### config.mk
export PLATFORM = asap7
export DESIGN_NAME = wb_write_arbiter
export DESIGN_NICKNAME = d
export VERILOG_FILES = /design/src/rtl/wb_write_arbiter.sv
export SDC_FILE = /design/constraint.sdc
export NUM_CORES = 1
export LEC_CHECK = 0
export ABC_AREA = 1
export BUFFER_PORTS_ARGS = -buffer_cell BUFx2_ASAP7_75t_R
export CORE_ASPECT_RATIO = 1.1
export CORE_MARGIN = 1.2
export CORE_UTILIZATION = 40
export CORNER = TC
export DETAILED_ROUTE_END_ITERATION = 16
export GPL_TIMING_DRIVEN = 0
export PLACE_DENSITY_LB_ADDON = 0.08
export SYNTH_ARGS = -nofsm -noshare
export SYNTH_HDL_FRONTEND = slang
export SYNTH_SLANG_ARGS = --single-unit
### constraint.sdc
# times in ps, capacitances in fF
create_clock -name CLK -period 660 [get_ports CLK]
set_input_delay 33 -clock CLK [delete_from_list [all_inputs] [get_ports CLK]]
set_output_delay 33 -clock CLK [all_outputs]
set_load 2 [all_outputs]
### src/rtl/wb_write_arbiter.sv
// Register file write-port arbiter.
// Merges the never-stalling pipeline writeback with long-latency unit results.
// Long-unit results that lose arbitration are parked in a small FIFO.
// The FIFO drains on idle writeback cycles.
// Optional macro WB_ARB_STATS_EN adds a saturating conflict counter on stat_conflicts.
module wb_write_arbiter #(
    parameter int unsigned DEPTH = 4
) (
    input  logic        CLK,
    input  logic        RST,
    input  logic        wb_valid,
    input  logic [4:0]  wb_wsel,
    input  logic [31:0] wb_wdat,
    input  logic        lu_valid,
    input  logic [4:0]  lu_wsel,
    input  logic [31:0] lu_wdat,
    output logic        lu_ready,
    input  logic [4:0]  pend_rsel1,
    input  logic [4:0]  pend_rsel2,
    output logic        pend_hit1,
    output logic        pend_hit2,
    output logic        rf_WEN,
    output logic [4:0]  rf_wsel,
`ifdef WB_ARB_STATS_EN
    output logic [15:0] stat_conflicts,
`endif
    output logic [31:0] rf_wdat
);

    localparam int unsigned PW = (DEPTH > 1) ? $clog2(DEPTH) : 1;
    localparam int unsigned CW = PW + 1;

    // FIFO storage; live marks an occupied entry that has not been squashed by a younger write
    logic [4:0]       wsel_q [DEPTH];
    logic [4:0]       wsel_d [DEPTH];
    logic [31:0]      wdat_q [DEPTH];
    logic [31:0]      wdat_d [DEPTH];
    logic [DEPTH-1:0] live_q, live_d;
    logic [PW-1:0]    rd_ptr_q, rd_ptr_d;
    logic [PW-1:0]    wr_ptr_q, wr_ptr_d;
    logic [CW-1:0]    count_q, count_d;

    logic             rf_wen_q, rf_wen_d;
    logic [4:0]       rf_wsel_q, rf_wsel_d;
    logic [31:0]      rf_wdat_q, rf_wdat_d;

    logic             full, empty, accept, push, pop;

`ifdef WB_ARB_STATS_EN
    logic [15:0]      stat_q, stat_d;
`endif

    // Ready depends only on stored occupancy, so a pop never raises ready in the same cycle
    always_comb begin
        full     = (count_q == CW'(DEPTH));
        empty    = (count_q == '0);
        lu_ready = !full && !RST;
        accept   = lu_valid && lu_ready;
    end

    // Source selection, FIFO pointer/occupancy update and WAW squash
    always_comb begin
        wsel_d    = wsel_q;
        wdat_d    = wdat_q;
        live_d    = live_q;
        rd_ptr_d  = rd_ptr_q;
        wr_ptr_d  = wr_ptr_q;
        rf_wen_d  = 1'b0;
        rf_wsel_d = rf_wsel_q;
        rf_wdat_d = rf_wdat_q;
        push      = 1'b0;
        pop       = 1'b0;

        if (wb_valid) begin
            rf_wen_d  = (wb_wsel != 5'd0);
            rf_wsel_d = wb_wsel;
            rf_wdat_d = wb_wdat;
            push      = accept;
        end else if (!empty) begin
            pop       = 1'b1;
            rf_wen_d  = live_q[rd_ptr_q] && (wsel_q[rd_ptr_q] != 5'd0);
            rf_wsel_d = wsel_q[rd_ptr_q];
            rf_wdat_d = wdat_q[rd_ptr_q];
            push      = accept;
        end else if (accept) begin
            rf_wen_d  = (lu_wsel != 5'd0);
            rf_wsel_d = lu_wsel;
            rf_wdat_d = lu_wdat;
        end

        if (pop) begin
            live_d[rd_ptr_q] = 1'b0;
            rd_ptr_d         = rd_ptr_q + PW'(1);
        end
        if (push) begin
            wsel_d[wr_ptr_q] = lu_wsel;
            wdat_d[wr_ptr_q] = lu_wdat;
            live_d[wr_ptr_q] = 1'b1;
            wr_ptr_d         = wr_ptr_q + PW'(1);
        end
        // A pipeline write is younger than anything buffered, including a same-cycle push
        if (wb_valid) begin
            for (int i = 0; i < int'(DEPTH); i++) begin
                if (wsel_d[i] == wb_wsel) begin
                    live_d[i] = 1'b0;
                end
            end
        end

        count_d = count_q + CW'(push) - CW'(pop);
    end

`ifdef WB_ARB_STATS_EN
    // Saturating count of cycles where a long-unit result was denied the bypass
    always_comb begin
        stat_d = stat_q;
        if (wb_valid && lu_valid && (stat_q != 16'hFFFF)) begin
            stat_d = stat_q + 16'd1;
        end
    end

    assign stat_conflicts = stat_q;
`endif

    // State registers; reset discards all buffered results
    always_ff @(posedge CLK or posedge RST) begin
        if (RST) begin
            for (int i = 0; i < int'(DEPTH); i++) begin
                wsel_q[i] <= '0;
                wdat_q[i] <= '0;
            end
            live_q    <= '0;
            rd_ptr_q  <= '0;
            wr_ptr_q  <= '0;
            count_q   <= '0;
            rf_wen_q  <= 1'b0;
            rf_wsel_q <= '0;
            rf_wdat_q <= '0;
`ifdef WB_ARB_STATS_EN
            stat_q    <= '0;
`endif
        end else begin
            for (int i = 0; i < int'(DEPTH); i++) begin
                wsel_q[i] <= wsel_d[i];
                wdat_q[i] <= wdat_d[i];
            end
            live_q    <= live_d;
            rd_ptr_q  <= rd_ptr_d;
            wr_ptr_q  <= wr_ptr_d;
            count_q   <= count_d;
            rf_wen_q  <= rf_wen_d;
            rf_wsel_q <= rf_wsel_d;
            rf_wdat_q <= rf_wdat_d;
`ifdef WB_ARB_STATS_EN
            stat_q    <= stat_d;
`endif
        end
    end

    // RAW hazard lookup over live buffered entries; register 0 never reports pending
    always_comb begin
        pend_hit1 = 1'b0;
        pend_hit2 = 1'b0;
        for (int i = 0; i < int'(DEPTH); i++) begin
            if (live_q[i] && (wsel_q[i] == pend_rsel1) && (pend_rsel1 != 5'd0)) begin
                pend_hit1 = 1'b1;
            end
            if (live_q[i] && (wsel_q[i] == pend_rsel2) && (pend_rsel2 != 5'd0)) begin
                pend_hit2 = 1'b1;
            end
        end
    end

    assign rf_WEN  = rf_wen_q;
    assign rf_wsel = rf_wsel_q;
    assign rf_wdat = rf_wdat_q;

endmodule

==> results.md <==
- Largest voltage drop on the vdd net: 2.748 mV
- Detailed Place HPWL: 3232 um
- Top FF cell, synth: DFFASRHQNx1_ASAP7_75t_R
- # DRC: 0
- Crit path arrival time: 542 ps
- Die outline area: 521.7 sq um
- Core Box Area: 409.4 sq um
- Hold path endpoint: rf_wsel[1]
- Leakage power total: 132.0 nW
- Final Instance Count excl. Fillers: 1819
- Part of the Yosys area used for sequential elements: 44.69%
- IO Pins: 129
- Max-capacitance violation count: 0
- Synthesis-to-finish area growth: 22.35%
- Total placed instance area: 189.9 sq um
- Utilization after layout: 49.94%
- Routed via count: 12810
- Global-route wire length before repair: 6772 um
- Antenna diode instance count: 0
- Setup slack of the most critical reg-to-reg path: 267 ps
- Residual overflow from global routing: 0
- Vias per cell: 7.044
- Total standard cell area after synthesis: 167.1 sq um
- Max-slew headroom at the worst pin: 53.61%
- Post-Route WL: 4548 um
- Avg Inst Size Synth: 0.1407 sq um
- Number of distinct library cell variants in the gate-level netlist after synthesis: 38
- Largest area contributor in the netlist: DFFASRHQNx1_ASAP7_75t_R
- Most numerous cell types in the synthesized netlist: 198 x AO21x1_ASAP7_75t_R, 197 x DFFASRHQNx1_ASAP7_75t_R, 166 x INVx1_ASAP7_75t_R, 147 x NOR2x1_ASAP7_75t_R, 68 x AND2x2_ASAP7_75t_R
- Min-delay worst type: in -> reg
- Clk root buf: BUFx4_ASAP7_75t_R
- Number of levels in the clock H-tree: 4
- Fraction of registers with async set or reset after synthesis: 100.0%
- Result of the run: finished, final reports clean
- Endpoints failing setup: 0
- Proportion of netlist area held by the largest area contributor: 44.69%
- Number of cells upsized or downsized after cts: 0
- Number of cells traversed by the worst register-to-register path: 9
- Number of buffers inserted during clock tree synthesis: 17
- Clock buffer depth: 2
- Detail Route Antenna Nets: 0
- Critical R2R Launch: count_q[1]
- CTS clk-pin slew, worst paths: 18 ps
- Most numerous cell in the Yosys netlist: AO21x1_ASAP7_75t_R
- Critical Path Source Type: input pin
- Leading post-synthesis cells by cell area: DFFASRHQNx1_ASAP7_75t_R 45%, AO21x1_ASAP7_75t_R 10%, NOR2x1_ASAP7_75t_R 7.7%
- Vertical die dimension: 23.84 um
- Setup repair after global routing missed its margin: false
- Setup Fix Bufs, Post-CTS: 0
- Sequential cell area: 74.68 sq um
- Area taken by multi-input logic gates: 78.72 sq um
- Pin slew with the least headroom to its limit: 148.5 ps
- Clock tree from TritonCTS: done
- Sinks on Clock Net: 197
- Final min period: 475.8 ps
- Finished Cell Area: 204.5 sq um
- Endpoint kind of the worst setup timing path: register
- Cell Count Post-Placement: 1662
- Effective utilization at floorplan: 40.82%
- Final weighted congestion of routability-driven global placement: 0.5896
- Filler cell count in the final layout: 2262
- Final setup TNS: 0 ps
- Synth Register Bits: 197
- Post-CTS Hold Buffers: 116
- Count of yosys warnings during synthesis: 1
- Top fanout value on the critical path: 68
- Max-slew violation count: 0
- Placement row count: 78
- Synthesized instance count: 1188
- Maximum number of pins on one net before global-route repair: 69
- Setup clock skew after layout: 6.452 ps
- Ratio of total power to cell area: 9669 nW/um^2
- Highest attainable clock frequency: 2.102 GHz
- Category of the critical setup timing path: in -> reg
- Crit path required time: 726 ps
- End of the worst register-to-register path: rf_wsel[3]
- Share of post-route cells with drive strength above 1: 29.28%
- Hold Path Stages: 3
- Wire length per cell: 2.500 um
- Hold Crit Start: lu_wsel[1]
- Final period utilization: 72.09%
- Number of port buffers: 120
- Vias in the first global route: 11700
- Number of iterations in the first detailed-routing pass: 4
- Number of failing hold endpoints at the final stage: 0
- X dimension of the die: 21.89 um
- DR iter-0 viols: 258
- Net count reported at finish: 1741
- Insertion delay to the later sink of the worst-skew pair: 90 ps
- GRT Total Usage: 10.49%
==> layout by cell type (no fill, tap or decap), drive strengths merged <==
cell type,instances
AOI221,3
AND4,2
INV,174
AND2,68
DFFASRHQN,197
NAND2,53
XOR2,16
FA,1
OA22,11
NAND3,13
OR4,1
OR3,1
BUF,350
OA211,1
NOR3,2
AOI22,18
TIEHI,197
NOR2,148
OR5,2
AO21,198
CKINVDC,1
OA21,19
AND5,9
OAI22,33
AND3,2
AOI21,31
XNOR2,7
AO221,36
AO22,41
OAI21,28
==> registers in the layout (all words and copies together) (netlist names) <==
name      count
rf_wsel       5
wsel_q       20
rf_wdat      32
rd_ptr_q      2
wr_ptr_q      2
count_q       3
wdat_q      128
rf_WEN        1
live_q        4
==> power by group <==
group | internal (mW) | switching [mW] | leakage, nW | total (mW)
Clock | 0.147 | 0.129 | 7.30 | 0.276
Sequential | 0.600 | 0.131 | 33.9 | 0.731
Combinational | 0.471 | 0.499 | 90.9 | 0.970
Total | 1.22 | 0.759 | 132 | 1.98
==> worst max-delay path by stage <==
stage	slack (ps)	startpoint	cells after the start	end
floorplan	120	RST	9	count_q[2]
global placement	-44	RST	9	wdat_q[60]
detailed placement	191	RST	10	wdat_q[60]
CTS	219	RST	14	wdat_q[64]
global route	177	RST	14	wdat_q[53]
finish	184	RST	14	wdat_q[64]
==> final cells by class <==
cell class,count,area share [%]
Multi-Input combinational cell,744,38.50
Sequential cell,197,36.53
Timing Repair Buffer,249,9.235
Tie cell,197,4.215
Inverter,170,3.701
Buffer,76,3.009
Clock buffer,25,2.275
Tap cell,156,2.225
Clock inverter,5,0.3138
==> metal layers <==
layer | GRT usage (%) | vias to the layer above | wire length, um
M6 | 0 | 0 | 0
M1 | - | 4711 | -
M2 | 25.16 | 7340 | 1839
M7 | 0 | - | 0
M3 | 21.33 | 669 | 2242
M5 | 2.592 | 0 | 125
M4 | 2.178 | 93 | 340
==> kinds of logic after synthesis <==
group | count (synthesis) | share of synthesized area [%]
compound gates | 419 | 27.85
simple gates | 301 | 16.93
buf+inv | 246 | 8.176
flops | 197 | 44.69
xor+xnor | 23 | 2.207
fa+ha+maj | 1 | 0.1222
other cells | 1 | 0.02618
==> critical path, cell delays in order <==
cell and delay [ps]:
BUFx2_ASAP7_75t_R 15, BUFx2_ASAP7_75t_R 17, BUFx2_ASAP7_75t_R 17, BUFx2_ASAP7_75t_R 23, INVx6_ASAP7_75t_R 35, BUFx24_ASAP7_75t_R 54
OAI21x1_ASAP7_75t_R 53, NOR2x2_ASAP7_75t_R 41, NAND2x2_ASAP7_75t_R 35, NOR2x1_ASAP7_75t_R 37, BUFx6f_ASAP7_75t_R 34, BUFx2_ASAP7_75t_R 40
AO21x1_ASAP7_75t_R 26, BUFx2_ASAP7_75t_R 17
==> stage by stage <==
step | hold slack [ps] | setup WS, ps | total power, mW
2_1_floorplan | 40.90 | 119.9 | 1.517
3_3_place_gp | 65.19 | -44.38 | 1.687
3_5_place_dp | 63.96 | 191.4 | 1.692
4_1_cts | 0.0004718 | 219.3 | 1.985
5_1_grt | 0.03919 | 176.9 | 2.052
6_report | 3.486 | 184.2 | 1.977
(Power assumes the default switching activity.)
